===== config.mk =====
export PLATFORM = ihp-sg13g2
export DESIGN_NAME = rx_read_arbiter_flat
export DESIGN_NICKNAME = d
export VERILOG_FILES = /design/src/rtl/rx_read_arbiter_if.sv /design/src/rtl/rx_read_arbiter.sv /design/src/flat_wrapper.sv
export SDC_FILE = /design/constraint.sdc
export NUM_CORES = 1
export LEC_CHECK = 0
export BUFFER_PORTS_ARGS = -buffer_cell sg13g2_buf_2
export CAP_MARGIN = 25
export CORE_AREA = 18 18 81 84
export CTS_BUF_LIST = sg13g2_buf_4 sg13g2_buf_8
export DETAILED_ROUTE_END_ITERATION = 10
export DIE_AREA = 0 0 99 102
export MAX_ROUTING_LAYER = Metal4
export PLACE_DENSITY = 0.69
export SLEW_MARGIN = 30
export SYNTH_ARGS = -nofsm -noshare
export SYNTH_HDL_FRONTEND = slang
export SYNTH_SLANG_ARGS = --single-unit

===== constraint.sdc =====
create_clock -name clk -period 1.2 [get_ports clk]
set_input_delay 0.06 -clock clk [delete_from_list [all_inputs] [get_ports clk]]
set_output_delay 0.06 -clock clk [all_outputs]
set_load 0.005 [all_outputs]

===== src/rtl/rx_read_arbiter_if.sv =====
// Bundle of RX FIFO read-port and consumer-side signals for rx_read_arbiter.
// master: the arbiter; slave: the FIFO plus consumers around it.
interface rx_read_arbiter_if #(
  parameter int unsigned DATA_WIDTH = 8,
  parameter int unsigned NUM_REQ    = 4
);
  localparam int unsigned IdW = $clog2(NUM_REQ);

  logic                  fifo_empty;
  logic [DATA_WIDTH-1:0] fifo_data;
  logic                  fifo_rd_en;
  logic [NUM_REQ-1:0]    req;
  logic [NUM_REQ-1:0]    out_ready;
  logic [DATA_WIDTH-1:0] out_data;
  logic                  out_valid;
  logic [IdW-1:0]        out_id;
  logic                  drop_pulse;

  modport master (
    input  fifo_empty, fifo_data, req, out_ready,
    output fifo_rd_en, out_data, out_valid, out_id, drop_pulse
  );

  modport slave (
    output fifo_empty, fifo_data, req, out_ready,
    input  fifo_rd_en, out_data, out_valid, out_id, drop_pulse
  );
endinterface


===== src/rtl/rx_read_arbiter.sv =====
// Round-robin arbiter sharing one RX FIFO read port among NUM_REQ consumers, in bursts.
// Optional HOLD timeout with byte drop is enabled by defining RX_ARB_TIMEOUT_EN.
module rx_read_arbiter #(
  parameter int unsigned DATA_WIDTH     = 8,
  parameter int unsigned NUM_REQ        = 4,
  parameter int unsigned BURST_MAX      = 4,
  parameter int unsigned TIMEOUT_CYCLES = 255
) (
  input  logic                clk,
  input  logic                rst_n,
  rx_read_arbiter_if.master   bus
);

  localparam int unsigned IdW    = $clog2(NUM_REQ);
  localparam int unsigned BurstW = $clog2(BURST_MAX + 1);
  localparam logic [BurstW-1:0] BurstMax = BurstW'(BURST_MAX);
  localparam logic [IdW-1:0]    LastIdx  = IdW'(NUM_REQ - 1);

  if (NUM_REQ < 2 || NUM_REQ > 8) begin : g_bad_num_req
    $error("rx_read_arbiter: NUM_REQ must be in 2..8");
  end
  if (BURST_MAX < 1 || TIMEOUT_CYCLES < 1) begin : g_bad_limits
    $error("rx_read_arbiter: BURST_MAX and TIMEOUT_CYCLES must be at least 1");
  end

  typedef enum logic [1:0] {StIdle, StRead, StWait, StHold} state_e;

  state_e                r_state, w_state_next;
  logic [IdW-1:0]        r_out_id, r_last, w_winner;
  logic [BurstW-1:0]     r_burst, w_burst_inc;
  logic [DATA_WIDTH-1:0] r_out_data;
  logic                  r_out_valid;
  logic                  w_grant, w_xfer, w_continue, w_timeout;

  // Round-robin search starting one past the last granted index.
  always_comb begin
    logic        found;
    int unsigned idx;
    found    = 1'b0;
    idx      = 0;
    w_winner = '0;
    for (int unsigned i = 1; i <= NUM_REQ; i++) begin
      idx = (32'(r_last) + i) % NUM_REQ;
      if (!found && bus.req[idx]) begin
        found    = 1'b1;
        w_winner = IdW'(idx);
      end
    end
  end

  assign w_grant     = (r_state == StIdle) && (|bus.req) && !bus.fifo_empty;
  assign w_xfer      = (r_state == StHold) && r_out_valid && bus.out_ready[r_out_id];
  assign w_burst_inc = r_burst + BurstW'(1);
  assign w_continue  = bus.req[r_out_id] && !bus.fifo_empty && (w_burst_inc < BurstMax);

`ifdef RX_ARB_TIMEOUT_EN
  localparam int unsigned TmoW = $clog2(TIMEOUT_CYCLES + 1);
  localparam logic [TmoW-1:0] TmoLast = TmoW'(TIMEOUT_CYCLES - 1);

  logic [TmoW-1:0] r_tmo_cnt;
  logic            r_drop;

  // Counts completed HOLD cycles; restarts whenever the FSM leaves HOLD.
  assign w_timeout = (r_state == StHold) && !w_xfer && (r_tmo_cnt == TmoLast);

  always_ff @(posedge clk or negedge rst_n) begin
    if (!rst_n) begin
      r_tmo_cnt <= '0;
      r_drop    <= 1'b0;
    end else begin
      r_drop <= w_timeout;
      if (r_state != StHold) begin
        r_tmo_cnt <= '0;
      end else if (!w_timeout) begin
        r_tmo_cnt <= r_tmo_cnt + TmoW'(1);
      end
    end
  end

  assign bus.drop_pulse = r_drop;
`else
  assign w_timeout      = 1'b0;
  assign bus.drop_pulse = 1'b0;
`endif

  always_ff @(posedge clk or negedge rst_n) begin
    if (!rst_n) begin
      r_state <= StIdle;
    end else begin
      r_state <= w_state_next;
    end
  end

  always_comb begin
    w_state_next = r_state;
    unique case (r_state)
      StIdle: if (w_grant) w_state_next = StRead;
      StRead: if (!bus.fifo_empty) w_state_next = StWait;
      StWait: w_state_next = StHold;
      StHold: begin
        if (w_xfer) begin
          w_state_next = w_continue ? StRead : StIdle;
        end else if (w_timeout) begin
          w_state_next = StIdle;
        end
      end
      default: w_state_next = StIdle;
    endcase
  end

  always_comb begin
    bus.fifo_rd_en = (r_state == StRead) && !bus.fifo_empty;
    bus.out_data   = r_out_data;
    bus.out_valid  = r_out_valid;
    bus.out_id     = r_out_id;
  end

  // Reset value of r_last makes index 0 the first winner.
  always_ff @(posedge clk or negedge rst_n) begin
    if (!rst_n) begin
      r_out_id    <= '0;
      r_last      <= LastIdx;
      r_burst     <= '0;
      r_out_data  <= '0;
      r_out_valid <= 1'b0;
    end else begin
      if (w_grant) begin
        r_out_id <= w_winner;
        r_burst  <= '0;
      end
      if (r_state == StWait) begin
        r_out_data  <= bus.fifo_data;
        r_out_valid <= 1'b1;
      end
      if (w_xfer) begin
        r_out_valid <= 1'b0;
        r_burst     <= w_burst_inc;
        if (!w_continue) begin
          r_last <= r_out_id;
        end
      end else if (w_timeout) begin
        r_out_valid <= 1'b0;
        r_last      <= r_out_id;
      end
    end
  end

endmodule


===== src/flat_wrapper.sv =====
// flat-port wrapper written by rule: the top's interface ports become plain ports
module rx_read_arbiter_flat 
#(
  parameter int unsigned DATA_WIDTH     = 8,
  parameter int unsigned NUM_REQ        = 4,
  parameter int unsigned BURST_MAX      = 4,
  parameter int unsigned TIMEOUT_CYCLES = 255
)
  (clk, rst_n, bus_fifo_empty, bus_fifo_data, bus_req, bus_out_ready, bus_fifo_rd_en, bus_out_data, bus_out_valid, bus_out_id, bus_drop_pulse);
  rx_read_arbiter_if #(.DATA_WIDTH(DATA_WIDTH), .NUM_REQ(NUM_REQ)) bus_i ();
  input  logic clk;
  input  logic rst_n;
  input wire logic [$bits(bus_i.fifo_empty)-1:0] bus_fifo_empty;
  input wire logic [$bits(bus_i.fifo_data)-1:0] bus_fifo_data;
  input wire logic [$bits(bus_i.req)-1:0] bus_req;
  input wire logic [$bits(bus_i.out_ready)-1:0] bus_out_ready;
  output wire logic [$bits(bus_i.fifo_rd_en)-1:0] bus_fifo_rd_en;
  output wire logic [$bits(bus_i.out_data)-1:0] bus_out_data;
  output wire logic [$bits(bus_i.out_valid)-1:0] bus_out_valid;
  output wire logic [$bits(bus_i.out_id)-1:0] bus_out_id;
  output wire logic [$bits(bus_i.drop_pulse)-1:0] bus_drop_pulse;
  assign bus_i.fifo_empty = bus_fifo_empty;
  assign bus_i.fifo_data = bus_fifo_data;
  assign bus_i.req = bus_req;
  assign bus_i.out_ready = bus_out_ready;
  assign bus_fifo_rd_en = bus_i.fifo_rd_en;
  assign bus_out_data = bus_i.out_data;
  assign bus_out_valid = bus_i.out_valid;
  assign bus_out_id = bus_i.out_id;
  assign bus_drop_pulse = bus_i.drop_pulse;
  rx_read_arbiter #(.DATA_WIDTH(DATA_WIDTH), .NUM_REQ(NUM_REQ), .BURST_MAX(BURST_MAX), .TIMEOUT_CYCLES(TIMEOUT_CYCLES)) u_core (.clk(clk), .rst_n(rst_n), .bus(bus_i));
endmodule

; ---- After elaboration in Yosys (flattened, before gate mapping)
; Cells that the tools add are included.
[word_totals]
reg_bits = 18
[op_classes]
n_addsub = 5
n_lt_le_gt_ge = 6
n_eq_ne = 6
muxes = 30
bitwise = 1
n_reduce_logical = 20
[ops]
columns = operator, n
row1 = $mux W2, 9
row2 = $lt A2 B3 Y1 const B, 5
row3 = $bmux W1 S2, 6
row4 = $mux W1, 12
row5 = $logic_and A1 B1 Y1, 10
row6 = $pmux W2 S4, 1
row7 = $mux W3, 2
row8 = $add A2 B1 Y2 const B, 2
row9 = $add A2 B2 Y2 const B, 2
row10 = $eq A2 B2 Y1 const B, 2
row11 = $logic_not A1 Y1, 4
row12 = $ne A2 B1 Y1 const B, 2
row13 = $reduce_bool A2 Y1, 2
row14 = $reduce_or A4 Y1, 1
row15 = $add A3 B1 Y3 const B, 1
row16 = $lt A3 B3 Y1 const B, 1
row17 = $reduce_and A3 Y1, 1
row18 = $eq A2 B1 Y1 const B, 1
row19 = $logic_not A2 Y1, 1
row20 = $ne A2 B2 Y1 const B, 1
row21 = $reduce_and A2 Y1, 1
row22 = $not A1 Y1, 1

; ---- Logic depth before layout (Yosys ltp)
; Gate-level depths: netlist (run 1).
[logic_depth]
word_depth = 13
depth_mapped = 4
ltp_nobuf = 4

; ---- Worst setup path before layout (run 1)
; Ideal clock, no wire load.
[synth_timing]
path_kind = reg2reg
from = register u_core.r_out_id[0], in the netlist u_core.bus.out_id[0]
to = register u_core.r_last[1]
t_arrival_ns = 0.925
t_required_ns = 1.078
path_slack_ns = 0.153
stages_incl_launch_ff = 5
path_buffers = 0
synth_period_minus_slack_ns = 1.047
path_cell_list = dfrbpq_1 > mux2_2 > nand4_1 > a22oi_1 > mux2_1
[synth_via]
elab_chain_cells = 6
elab_cells_between_ends = 9
classes_between = mux (4) / bitwise (1) / reduce/logical (4)
[synth_rtl]
columns = element, line_no
row1 = start: declaration, rx_read_arbiter.sv:29  ; logic [IdW-1:0] r_out_id, r_last, w_winner;
row2 = start signal: assignment, rx_read_arbiter.sv:128  ; r_out_id <= w_winner;
row3 = $bmux W1 S2, rx_read_arbiter.sv:54  ; assign w_continue = bus.req[r_out_id] && !bus.fifo_empty && (w_burst_inc < BurstMax);
row4 = $mux W1 (implied by the code), rx_read_arbiter.sv:54
row5 = $logic_and A1 B1 Y1 (2 in a row), rx_read_arbiter.sv:54
row6 = $not A1 Y1 (no line), --
row7 = $reduce_and A2 Y1 (no line) *, --
row8 = end signal: assignment, rx_read_arbiter.sv:122  ; r_last <= LastIdx;
row9 = end signal: assignment, rx_read_arbiter.sv:139  ; r_last <= r_out_id;
row10 = end signal: assignment, rx_read_arbiter.sv:143  ; r_last <= r_out_id;
row11 = end: declaration, rx_read_arbiter.sv:29
; Every way passes the cells marked *; elsewhere a longest branch is shown, timed or not. The select of a mux whose other input is x is not followed.
; A chain may end at the register's enable or synchronous reset.

; ---- Worst setup path after layout (run 1)
; Ends and elaborated chain as after synthesis.

==> results of run 1 <==
cell type report:
| class | count | area (µm²) | area share |
|---|---|---|---|
| Inverter | 3 | 16.3 | 0.00789 |
| Timing Repair Buffer | 36 | 316 | 0.153 |
| Clock inverter | 2 | 10.9 | 0.00526 |
| Sequential cell | 18 | 882 | 0.426 |
| Multi-Input combinational cell | 62 | 764 | 0.369 |
| Tie cell | 1 | 7.26 | 0.00351 |
| Clock buffer | 5 | 72.6 | 0.0351 |
final timing paths:
kind / startpoint / to / slack, ns
setup / recovery: u_core.bus.out_id[0]$_DFFE_PN0P_ / u_core.r_last[1]$_DFFE_PN1P_ / 0.13
min in group clk: bus_fifo_data[2] / u_core.bus.out_data[2]$_DFFE_PN0P_ / 0.07
setup reg to reg: u_core.bus.out_id[0]$_DFFE_PN0P_ / u_core.r_last[1]$_DFFE_PN1P_ / 0.13
hold / removal: rst_n / u_core.bus.out_data[3]$_DFFE_PN0P_ / 0.07
max in group asynchronous: rst_n / u_core.r_burst[0]$_DFFE_PN0P_ / 0.84
hold reg to reg: u_core.bus.out_data[6]$_DFFE_PN0P_ / u_core.bus.out_data[6]$_DFFE_PN0P_ / 0.32
per-layer routing:
metal / vias to the layer above / GRT usage / part of all wire
Metal5: - / - / 0
Metal4: 0 / 0 / 0.017
Metal3: 12 / 0.0829 / 0.51
Metal2: 350 / 0.106 / 0.47
Metal1: 408 / - / -
logic make-up after synthesis:
family / share of synthesized area
AO/OA/AOI/OAI: 0.0851
buffers and inverters: 0.0183
flip-flops: 0.524
multiplexers: 0.188
other: 0.00431
AND/OR/NAND/NOR: 0.181
cells in the mapped netlist, drive strengths merged:
| master | number | share of area |
|---|---|---|
| dfrbpq | 18 | 0.52 |
| mux2 | 15 | 0.16 |
| nor2 | 6 | 0.026 |
| nand3 | 5 | 0.027 |
| a21o | 4 | 0.030 |
| nand2 | 4 | 0.017 |
| nand2b | 4 | 0.022 |
| a21oi | 3 | 0.016 |
| a22oi | 3 | 0.019 |
| inv | 3 | 0.0097 |
| and2 | 2 | 0.012 |
| and4 | 2 | 0.017 |
| buf | 2 | 0.0086 |
| nand4 | 2 | 0.013 |
| nor2b | 2 | 0.011 |
| nor3 | 2 | 0.011 |
| nor4 | 2 | 0.013 |
| o21ai | 2 | 0.011 |
| a221oi | 1 | 0.0086 |
| mux4 | 1 | 0.023 |
| or2 | 1 | 0.0054 |
| or3 | 1 | 0.0075 |
| tielo | 1 | 0.0043 |
registers in the layout (all words and copies together), names as in the netlist:
name                  cells
u_core.r_state            2
u_core.bus.out_data       8
u_core.bus.out_valid      1
u_core.bus.out_id         2
u_core.r_burst            3
u_core.r_last             2
where the power goes:
group	switching [µW]	total, µW	internal, µW
sequential	146	1350	1200
clock	142	301	158
combinational	282	740	458
metrics by stage:
stage	power, µW	std cells
final	2390	127
after global routing	2560	127
after CTS	2420	127
after detailed placement	2110	120
after global placement	2090	120
after floorplan	1820	86
==> impl_summary.log, run 1 <==
[metrics] via density per instance: roughly 6
[metrics] critical path, cell by cell: mux2_2 > nand4_1 > a22oi_1 > mux2_1
[metrics] synthesis-to-layout area growth: 22.8%
[metrics] count of cell instances traversed by the critical path: 4
[metrics] wire length on Metal3: roughly 1600 µm
[metrics] pin count of the biggest net entering global routing: 9
[metrics] row cnt: 17
[metrics] wire length of the first global-routing pass: 5160 µm
[metrics] via count of the first global-routing pass: 826
[metrics] cell with the biggest individual delay on the critical path: sg13g2_dfrbpq_1
[metrics] max-fanout violation count: 0
[metrics] nets in the synthesized netlist: about 110
[metrics] count of fill cells added during filler insertion: 233
[metrics] CP top delay family: multiplexers
[metrics] summed instance area of the synthesized netlist: 1680 µm²
[metrics] half-perimeter wire length after placement: about 2500 µm
[metrics] type of the tightest min-delay check: in -> async
[metrics] placement-stage worst setup slack: 0.126 ns
[metrics] count of port buffers added during placement: 30
[metrics] DR WL/cell: 24.7 µm
[metrics] share of post-route cells with drive strength above 1: 0.307
[metrics] Clock Pin Slew Worst Setup and Hold Paths: about 0.040 ns
[metrics] detailed-routed wire length on Metal4: 53 µm
[metrics] power density over cell area: approximately 1200 nW/µm²
[metrics] # IOs: 32
[metrics] category of the critical setup timing path: reg -> reg
[metrics] distinct cell type count after synthesis: 25
[metrics] commonest non-fill, non-tap cell in the layout: sg13g2_buf_2
[metrics] critical-path maximum fanout: 6
[metrics] final critical-path share of the clock period: 0.892
[metrics] maximum clock rate: between 0.9 and 1 GHz
[metrics] setup clock skew after layout: approximately 0.0031 ns
[metrics] category of the worst setup path capture point: flip-flop
[metrics] Worst IR Drop VDD: about 0.0036 V
[metrics] launching element type of the critical path: flip-flop
[metrics] overall global routing resource usage: 0.0647
[metrics] TritonCTS clock tree: done
[metrics] core box area: 4010 µm²
[metrics] transition time at the pin with the least slew margin: 0.387 ns
[metrics] worst path setup slack after routing: about 0.13 ns
[metrics] Setup TNS Final: 0 ns
[metrics] antenna-violating nets left: 0
[metrics] drt drc: 0
[metrics] DIE AREA: ~10000 µm²
[metrics] headroom to the max-slew limit: 0.846
[metrics] initial standard-cell utilization of the core: 0.420
[metrics] Worst Reg-to-Reg Cells: 4
[metrics] post-cts gate resize count: 0
[metrics] initial antenna violation count: 0
[metrics] total number of clock tree sinks: 18
[metrics] count of yosys warnings during synthesis: 1
[metrics] Finish-stage setup viols: 0
[metrics] data required time of the worst path: 1.27 ns
[metrics] max-capacitance violation count: 0
[metrics] overall die height: 102 µm
[metrics] latest clock arrival within the worst-skew pair: 0.19 ns
[metrics] global route total overflow: 0
[metrics] static leakage power: 0.133 µW
[metrics] Slew Limit Fails: 0
[metrics] number of post-CTS setup repair buffers: 0
[metrics] Clock Tree Root: sg13g2_buf_4
[metrics] final worst path period need: ~1.1 ns
[metrics] number of nets in the finished design: between 100 and 150
[metrics] number of levels the H-tree was split into: 2
[metrics] number of standard cells after synthesis: 86
[metrics] crit-path max cell delay: roughly 0.24 ns
[metrics] total via count in the routed design: just under 800
[metrics] GP Congestion: roughly 0.73
[metrics] Longest Clk Path Bufs: 2
[metrics] CP Data Arrival Time: roughly 1.1 ns
[metrics] highest-count cells in the layout ignoring fill and taps: sg13g2_buf_2, sg13g2_dfrbpq_1, sg13g2_mux2_1, sg13g2_nor2_1, sg13g2_buf_1
[metrics] number of DRC markers in iteration 0: 47
[metrics] WL final: approximately 3100 µm
[metrics] share of the core filled with cells: 0.516
[metrics] antenna diode count: 0
[metrics] #FFs+latches synth: 18
[metrics] minimum hold slack: approximately 0.066 ns
[metrics] Post-Synthesis Mean Instance Area: roughly 20 µm²
[metrics] Final Hold Fails: 0
[metrics] number of buffer and inverter stages on the critical path: 0
[metrics] WL Metal2: approximately 1500 µm
[metrics] status: complete, no violations
[metrics] number of CTS-inserted buffers: 5
[metrics] number of detailed-routing iterations run before antenna repair: 4
[metrics] sequential share of the synthesized area: 0.524
[metrics] Layout Cell Area excl Fill: ~2100 µm²
[metrics] number of well taps: 0
[metrics] RSZ-0062 raised after global routing: no
[metrics] number of hold buffers added after CTS: 0
[metrics] die span in x: a little under 100 µm
[metrics] total placed instance area: 1980 µm²
(Power assumes the default switching activity.)
==> inputs of run 2 (changes only) <==
--- a/config.mk
+++ b/config.mk
@@ -5,6 +5,7 @@
 export SDC_FILE = /design/constraint.sdc
 export NUM_CORES = 1
 export LEC_CHECK = 0
+export ABC_AREA = 1
 export BUFFER_PORTS_ARGS = -buffer_cell sg13g2_buf_2
 export CAP_MARGIN = 25
 export CORE_AREA = 18 18 81 84
@@ -12,7 +13,7 @@
 export DETAILED_ROUTE_END_ITERATION = 10
 export DIE_AREA = 0 0 99 102
 export MAX_ROUTING_LAYER = Metal4
-export PLACE_DENSITY = 0.69
+export PLACE_DENSITY = 0.78
 export SLEW_MARGIN = 30
 export SYNTH_ARGS = -nofsm -noshare
 export SYNTH_HDL_FRONTEND = slang
==> constraint.sdc (replaced) <==
create_clock -name clk -period 1.1 [get_ports clk]
set_input_delay 0.055 -clock clk [delete_from_list [all_inputs] [get_ports clk]]
set_output_delay 0.055 -clock clk [all_outputs]
set_load 0.005 [all_outputs]
==> impl_summary.log, run 2 <==
[metrics] part of the power in registers: 0.487 (-0.078)
[metrics] placement-stage worst setup slack: 0.0668 ns (-0.0594 ns)
[metrics] setup clock skew after layout: 0.00255 ns (-0.000523 ns)
[metrics] # IOs: 32 (unchanged)
[metrics] Finish-stage setup viols: 0 (unchanged)
[metrics] max-capacitance violation count: 0 (unchanged)
[metrics] total via count in the routed design: 1008 (+31%)
[metrics] register-to-register setup slack: 0.08 ns (-0.05 ns)
[metrics] compound-cell area share of the yosys netlist: 0.0696 (-0.0155)
[metrics] data required time of the worst path: 1.16 ns (-0.11 ns)
[metrics] highest-count cells in the layout ignoring fill and taps: sg13g2_buf_2, sg13g2_nand2_1, sg13g2_dfrbpq_1, sg13g2_inv_1, sg13g2_nor2_1
[metrics] TritonCTS clock tree: done
[metrics] category of the critical setup timing path: reg -> reg
[metrics] post-synthesis share of cell area spent on xor and xnor gates: 0.0293 (+0.0293)
[metrics] via density per instance: 5.57 (-8.1%)
[metrics] combinational family with the most area after synthesis: simple AND/OR/NAND/NOR gates
[metrics] Hold Path Origin: bus_fifo_data[5]
[metrics] drt drc: 0 (unchanged)
[metrics] Worst IR Drop VDD: 0.0103 V (+180%)
[metrics] power density over cell area: 1270 nW/µm² (+9.5%)
[metrics] launch instance of the worst register-to-register path: u_core.r_last[0]$_DFFE_PN1P_
[metrics] Setup TNS Final: 0 ns (unchanged)
[metrics] count of yosys warnings during synthesis: 1 (unchanged)
[metrics] fraction of power consumed by the clock network: 0.105 (-0.021)
[metrics] Clock Tree Root: sg13g2_buf_4
[metrics] max-fanout violation count: 0 (unchanged)
[metrics] latest clock arrival within the worst-skew pair: 0.18 ns (about the same)
[metrics] status: complete, no violations
[metrics] count of port buffers added during placement: 30 (unchanged)
[metrics] DIE AREA: 10100 µm² (unchanged)
[metrics] internal power: 2050 µW (+13%)
[metrics] share of power burned in combinational logic: 0.407 (+0.097)
[metrics] overall global routing resource usage: 0.0780 (+0.0134)
[metrics] final worst path period need: 1.02 ns (-0.0471 ns)
[metrics] headroom to the max-slew limit: 0.895 (+0.0496)
[metrics] row cnt: 17 (unchanged)
[metrics] summed instance area of the synthesized netlist: 1980 µm² (+18%)
[metrics] initial antenna violation count: 0 (unchanged)
[metrics] launching element type of the critical path: flip-flop
[metrics] Slew Limit Fails: 0 (unchanged)
[metrics] Post-Synthesis Mean Instance Area: 14.3 µm² (-27%)
[metrics] number of nets in the finished design: 200 (+37%)
[metrics] static leakage power: 0.116 µW (-12%)
[metrics] number of levels the H-tree was split into: 2 (unchanged)
[metrics] Clock Pin Slew Worst Setup and Hold Paths: 0.04 ns (about the same)
[metrics] maximum clock rate: 0.977 GHz (+4.6%)
[metrics] critical-path maximum fanout: 8 (+2)
[metrics] ranking of synthesized cells by instance count: sg13g2_nand2_1, sg13g2_dfrbpq_1, sg13g2_nor2_1, sg13g2_inv_1, sg13g2_o21ai_1
[metrics] worst path setup slack after routing: 0.0765 ns (-0.0529 ns)
[metrics] die span in x: 99 µm (unchanged)
[metrics] WL final: 3850 µm (+23%)
[metrics] max FFs per register: 8 (unchanged)
[metrics] number of detailed-routing iterations run before antenna repair: 4 (unchanged)
[metrics] filler-free cell count of the finished design: 181 (+43%)
[metrics] share of post-route cells with drive strength above 1: 0.271 (-0.0364)
[metrics] half-perimeter wire length after placement: 3170 µm (+27%)
[metrics] number of well taps: 0 (unchanged)
[metrics] antenna diode count: 0 (unchanged)
[metrics] worst setup path startpoint: u_core.r_last[0]$_DFFE_PN1P_
[metrics] most used standard cell by instance count after synthesis: sg13g2_nand2_1
[metrics] Synth Flop Type: sg13g2_dfrbpq_1
[metrics] total number of clock tree sinks: 18 (unchanged)
[metrics] category of the worst setup path capture point: flip-flop
[metrics] RSZ-0062 raised after global routing: no
[metrics] area share of the leading cell type in the synthesized netlist: 0.445 (-0.0787)
[metrics] number of DRC markers in iteration 0: 56 (+19%)
[metrics] count of fill cells added during filler insertion: 219 (-6.0%)
[metrics] antenna-violating nets left: 0 (unchanged)
[metrics] final critical-path share of the clock period: 0.930 (+0.0383)
[metrics] net switching component of the power: 932 µW (+63%)
[metrics] global route total overflow: 0 (unchanged)
[metrics] transition time at the pin with the least slew margin: 0.263 ns (-0.124 ns)
[metrics] distinct cell type count after synthesis: 24 (-4.0%)
[metrics] synthesis-to-layout area growth: 19.0%
[metrics] Longest Clk Path Bufs: 2 (unchanged)
[metrics] overall die height: 102 µm (unchanged)
[metrics] top cells by area, synth: sg13g2_dfrbpq_1, sg13g2_nand2_1, sg13g2_mux2_1
[metrics] core box area: 4010 µm² (unchanged)
[metrics] number of CTS-inserted buffers: 5 (unchanged)
[metrics] commonest non-fill, non-tap cell in the layout: sg13g2_buf_2
[metrics] sequential share of the synthesized area: 0.445 (-0.0787)
[metrics] via count of the first global-routing pass: 1034 (+25%)
[metrics] CP Data Arrival Time: 1.08 ns (-0.06 ns)
[metrics] switching part of the total: 0.312 (+0.0738)
[metrics] wire length of the first global-routing pass: 6320 µm (+22%)
[metrics] nets in the synthesized netlist: 158 (+50%)
[metrics] largest area contributor in the netlist: sg13g2_dfrbpq_1
[metrics] number of hold buffers added after CTS: 0 (unchanged)
[metrics] initial standard-cell utilization of the core: 0.494 (+0.0742)
[metrics] cell total after placement: 173 (+44%)
[metrics] #FFs+latches synth: 18 (unchanged)
[metrics] multiplexer fraction of the synthesized cell area: 0.0733 (-0.114)
[metrics] pin count of the biggest net entering global routing: 9 (unchanged)
[metrics] DR WL/cell: 21.3 µm (-14%)
[metrics] GP Congestion: 0.559 (-23%)
[metrics] number of standard cells after synthesis: 139 (+62%)
[metrics] Final Hold Fails: 0 (unchanged)
[metrics] type of the tightest min-delay check: in -> reg
[metrics] simple-gate share of the synthesized area: 0.294 (+0.113)
run 2: cell types whose count changed after synthesis, sizes merged, moves of 3 or more:
cell   delta
nor3      +3
mux2      -7
nor2     +16
inv      +14
nand3     +3
a21o      -4
o21ai     +8
nand2    +26
run 2: cell type report:
class / count / area [µm²] / share of cell area
Clock inverter: 2 / 10.9 / 0.00462
Timing Repair Buffer: 39 / 347 / 0.147
Inverter: 17 / 102 / 0.0431
Clock buffer: 5 / 72.6 / 0.0308
Tie cell: 1 / 7.26 / 0.00308
Sequential cell: 18 / 884 / 0.375
Multi-Input combinational cell: 99 / 934 / 0.396
run 2: worst paths after layout:
path | end | cells after the start
worst max-delay path | u_core.bus.out_id[1]$_DFFE_PN0P_ | 9
worst min-delay path | u_core.bus.out_data[5]$_DFFE_PN0P_ | 2
worst max register to register | u_core.bus.out_id[1]$_DFFE_PN0P_ | 9
worst min register to register | u_core.bus.out_data[7]$_DFFE_PN0P_ | 1
max in group asynchronous | u_core.bus.out_valid$_DFFE_PN0P_ | 2
min in group asynchronous | u_core.bus.out_id[0]$_DFFE_PN0P_ | 1
run 2: repair_timing:
action                                  4_1_cts  5_1_grt
setup buffers                                 0        1
endpoints found under the setup margin        0        8
resized for setup                             0        7
run 2: worst max-delay path: stages (launching register included):
cell             delay, ns
sg13g2_dfrbpq_1       0.19
sg13g2_buf_4          0.13
sg13g2_inv_4          0.05
sg13g2_nor2_1         0.08
sg13g2_nor3_1         0.06
sg13g2_nor2_2         0.09
sg13g2_nand3_1        0.12
sg13g2_nor2_1         0.07
sg13g2_nor2_1         0.05
sg13g2_nor2_1         0.06
run 2: cell families (layout without fill, tap and decap cells):
| logic type | Yosys count | count (layout) |
|---|---|---|
| AO/OA/AOI/OAI | 15 | 15 |
| XOR/XNOR | 4 | 4 |
| buffers and inverters | 21 | 63 |
| flip-flops | 18 | 18 |
| multiplexers | 8 | 8 |
| other | 1 | 1 |
| AND/OR/NAND/NOR | 72 | 72 |
run 2: layer usage:
layer | wire (µm) | vias up | global-route usage
Metal4 | 126 | 0 | 0
Metal1 | - | 539 | -
Metal3 | 1590 | 26 | 0.0851
Metal5 | 0 | - | -
Metal2 | 2130 | 443 | 0.147
run 2: power by group through the flow:
stage               clock network (µW)  registers [µW]  logic, µW
detailed placement                   0            1460       1170
global placement                     0            1440       1120
floorplan                            0            1440        855
CTS                                320            1450       1180
global route                       353            1490       1360
finish                             314            1450       1220
run 2: metrics by stage:
stage,util,power [µW],hold WS (ns),cell area [µm²]
global route,0.588,3200,0.0570,2360
floorplan,-,2300,0.144,1980
global placement,0.560,2570,0.245,2240
detailed placement,0.560,2620,0.248,2240
finish,0.588,2980,0.0661,2360
CTS,0.581,2940,0.0641,2330
==> inputs of run 3 (changes only) <==
--- a/config.mk
+++ b/config.mk
@@ -8,10 +8,9 @@
 export ABC_AREA = 1
 export BUFFER_PORTS_ARGS = -buffer_cell sg13g2_buf_2
 export CAP_MARGIN = 25
-export CORE_AREA = 18 18 81 84
+export CORE_UTILIZATION = 49
 export CTS_BUF_LIST = sg13g2_buf_4 sg13g2_buf_8
 export DETAILED_ROUTE_END_ITERATION = 10
-export DIE_AREA = 0 0 99 102
 export MAX_ROUTING_LAYER = Metal4
 export PLACE_DENSITY = 0.78
 export SLEW_MARGIN = 30
==> constraint.sdc (replaced) <==
create_clock -name clk -period 0.9 [get_ports clk]
set_input_delay 0.045 -clock clk [delete_from_list [all_inputs] [get_ports clk]]
set_output_delay 0.045 -clock clk [all_outputs]
set_load 0.005 [all_outputs]
==> impl_summary.log, run 3 (synthesis results as in run 2) <==
[metrics] status: finished with violations
[metrics] violated checks: negative setup slack
[metrics] number of buffer and inverter stages on the critical path: 4 (+2)
[metrics] setup clock skew after layout: 0.00419 ns (+0.00164 ns)
[metrics] static leakage power: 0.0933 µW (-20%)
[metrics] DR WL/cell: 20.4 µm (-3.9%)
[metrics] WL final: 4020 µm (+4.6%)
[metrics] total number of clock tree sinks: 18 (unchanged)
[metrics] number of levels the H-tree was split into: 2 (unchanged)
[metrics] RSZ-0062 raised after global routing: yes
[metrics] part of the power in registers: 0.442 (-0.045)
[metrics] Longest Clk Path Bufs: 2 (unchanged)
[metrics] final worst path period need: 1.00 ns (-0.0233 ns)
[metrics] headroom to the max-slew limit: 0.910 (+0.0143)
[metrics] antenna-violating nets left: 0 (unchanged)
[metrics] launching element type of the critical path: flip-flop
[metrics] power density over cell area: 1560 nW/µm² (+23%)
[metrics] category of the critical setup timing path: reg -> reg
[metrics] CP top delay family: simple AND/OR/NAND/NOR gates
[metrics] number of DRC markers in iteration 0: 63 (+13%)
[metrics] category of the worst setup path capture point: flip-flop
[metrics] latest clock arrival within the worst-skew pair: 0.18 ns (about the same)
[metrics] wire length on Metal3: 1610 µm (+1.1%)
[metrics] max FFs per register: 8 (unchanged)
[metrics] initial standard-cell utilization of the core: 0.521 (+0.0269)
[metrics] pin count of the biggest net entering global routing: 9 (unchanged)
[metrics] critical-path maximum fanout: 8 (unchanged)
[metrics] number of nets in the finished design: 215 (+7.5%)
[metrics] total via count in the routed design: 1003 (-0.50%)
[metrics] antenna diode count: 0 (unchanged)
[metrics] register-to-register setup slack: -0.10 ns (-0.18 ns)
[metrics] WHS Path Cells: 2 (unchanged)
[metrics] count of cell instances traversed by the critical path: 12 (+3)
[metrics] detailed-routed wire length on Metal4: 73 µm (-42%)
[metrics] count of port buffers added during placement: 30 (unchanged)
[metrics] share of power burned in combinational logic: 0.461 (+0.054)
[metrics] Worst Reg-to-Reg Cells: 12 (+3)
[metrics] Clock Tree Root: sg13g2_buf_4
[metrics] placement-stage worst setup slack: -0.0731 ns (-0.140 ns)
[metrics] highest metal layer with signal wires: Metal4
[metrics] core box area: 3800 µm² (-5.2%)
[metrics] Final Hold Fails: 0 (unchanged)
[metrics] transition time at the pin with the least slew margin: 0.227 ns (-0.0358 ns)
[metrics] data required time of the worst path: 0.96 ns (-0.20 ns)
[metrics] # IOs: 32 (unchanged)
[metrics] number of well taps: 0 (unchanged)
[metrics] GP Congestion: 0.595 (+6.5%)
[metrics] Finish-stage setup viols: 6 (+6)
[metrics] cell with the biggest individual delay on the critical path: sg13g2_dfrbpq_2
[metrics] worst path setup slack after routing: -0.100 ns (-0.177 ns)
[metrics] maximum clock rate: 1.00 GHz (+2.3%)
[metrics] Clock Pin Slew Worst Setup and Hold Paths: 0.04 ns (about the same)
[metrics] half-perimeter wire length after placement: 3180 µm (+0.21%)
[metrics] share of post-route cells with drive strength above 1: 0.335 (+0.0643)
[metrics] initial antenna violation count: 0 (unchanged)
[metrics] switching part of the total: 0.311 (-0.000911)
[metrics] die span in x: 98.6 µm (-0.41%)
[metrics] wire length of the first global-routing pass: 6330 µm (+0.11%)
[metrics] via count of the first global-routing pass: 1036 (+0.19%)
[metrics] critical path, cell by cell: buf_8 > nand2_2 > inv_1 > nor2_2 > nor2_2 > nor2_2 > buf_1 > buf_1 > nand2_1 > nand2_1 > nand3_1 > nand2_1
[metrics] WL Metal2: 2340 µm (+10%)
[metrics] synthesis-to-layout area growth: 30.9%
[metrics] number of detailed-routing iterations run before antenna repair: 4 (unchanged)
[metrics] row cnt: 16 (-1)
[metrics] highest-count cells in the layout ignoring fill and taps: sg13g2_buf_2, sg13g2_nand2_1, sg13g2_buf_1, sg13g2_inv_1, sg13g2_dfrbpq_1
[metrics] CP Data Arrival Time: 1.06 ns (-0.02 ns)
[metrics] number of CTS-inserted buffers: 5 (unchanged)
[metrics] global route total overflow: 0 (unchanged)
[metrics] Worst IR Drop VDD: 0.0188 V (+82%)
[metrics] internal power: 2790 µW (+36%)
[metrics] drt drc: 0 (unchanged)
[metrics] overall global routing resource usage: 0.0831 (+0.00502)
[metrics] max-fanout violation count: 0 (unchanged)
[metrics] fraction of power consumed by the clock network: 0.096 (-0.009)
[metrics] commonest non-fill, non-tap cell in the layout: sg13g2_buf_2
[metrics] TritonCTS clock tree: done
[metrics] via density per instance: 5.09 (-8.6%)
[metrics] max-capacitance violation count: 0 (unchanged)
[metrics] share of the core filled with cells: 0.682 (+0.0940)
[metrics] final critical-path share of the clock period: 1.11 (+0.181)
[metrics] Slew Limit Fails: 0 (unchanged)
[metrics] crit-path max cell delay: 0.20 ns (about the same)
[metrics] DIE AREA: 9720 µm² (-3.7%)
[metrics] net switching component of the power: 1260 µW (+35%)
[metrics] overall die height: 98.6 µm (-3.3%)
[metrics] type of the tightest min-delay check: in -> reg
==> run 3: path summary, 6_finish.rpt <==
path | endpoint | start
worst max-delay path | u_core.bus.out_id[0]$_DFFE_PN0P_ | u_core.r_last[0]$_DFFE_PN1P_
worst min-delay path | u_core.bus.out_data[4]$_DFFE_PN0P_ | bus_fifo_data[4]
worst max register to register | u_core.bus.out_id[0]$_DFFE_PN0P_ | u_core.r_last[0]$_DFFE_PN1P_
worst min register to register | u_core.r_burst[2]$_DFFE_PN0P_ | u_core.r_burst[2]$_DFFE_PN0P_
max in group asynchronous | u_core.bus.out_data[2]$_DFFE_PN0P_ | rst_n
min in group asynchronous | u_core.bus.out_valid$_DFFE_PN0P_ | rst_n
==> run 3: metal layers <==
layer | track usage | vias up
Metal5 | - | -
Metal4 | 0 | 0
Metal3 | 0.0878 | 14
Metal2 | 0.160 | 419
Metal1 | - | 570
==> run 3: worst reg2reg max path: cells and delay by family, from the launching register on <==
kind / cells / stage delay (ns)
simple gates: 8 / 0.42
buf+inv: 4 / 0.27
flops: 1 / 0.20
==> run 3: area by class of cell <==
cell class,instances,area [µm²]
multi-input combinational,99,983
clock inverter,3,16.3
tie,1,7.26
fill,192,1210
clock buffer,5,72.6
timing repair buffer,54,515
sequential,18,885
inverter,17,112
==> run 3: repair_timing <==
item	4_1_cts	5_1_grt
endpoints found under the hold margin	0	0
hold buffers	0	0
setup buffers	3	2
gates resized for setup	17	5
pin swaps	10	5
gates cloned	0	0
setup endpoints to repair	9	18
==> run 3: power by group through the flow <==
| stage | logic (µW) | registers (µW) | clock network [µW] |
|---|---|---|---|
| final | 1870 | 1790 | 390 |
| after global routing | 2080 | 1830 | 426 |
| after CTS | 1770 | 1790 | 396 |
| after detailed placement | 1620 | 1790 | 0 |
| after global placement | 1570 | 1770 | 0 |
| after floorplan | 1040 | 1770 | 0 |
==> run 3: metrics by stage <==
stage	std cells	total power, µW	instance area, µm²	TNS (ns)	hold WS [ns]
global route	197	4330	2590	-0.992	0.0491
finish	197	4050	2590	-0.216	0.0536
CTS	195	3950	2550	-0.119	0.0507
detailed placement	184	3410	2370	-0.373	0.236
floorplan	139	2810	1980	0	0.124
global placement	184	3340	2370	-0.105	0.235
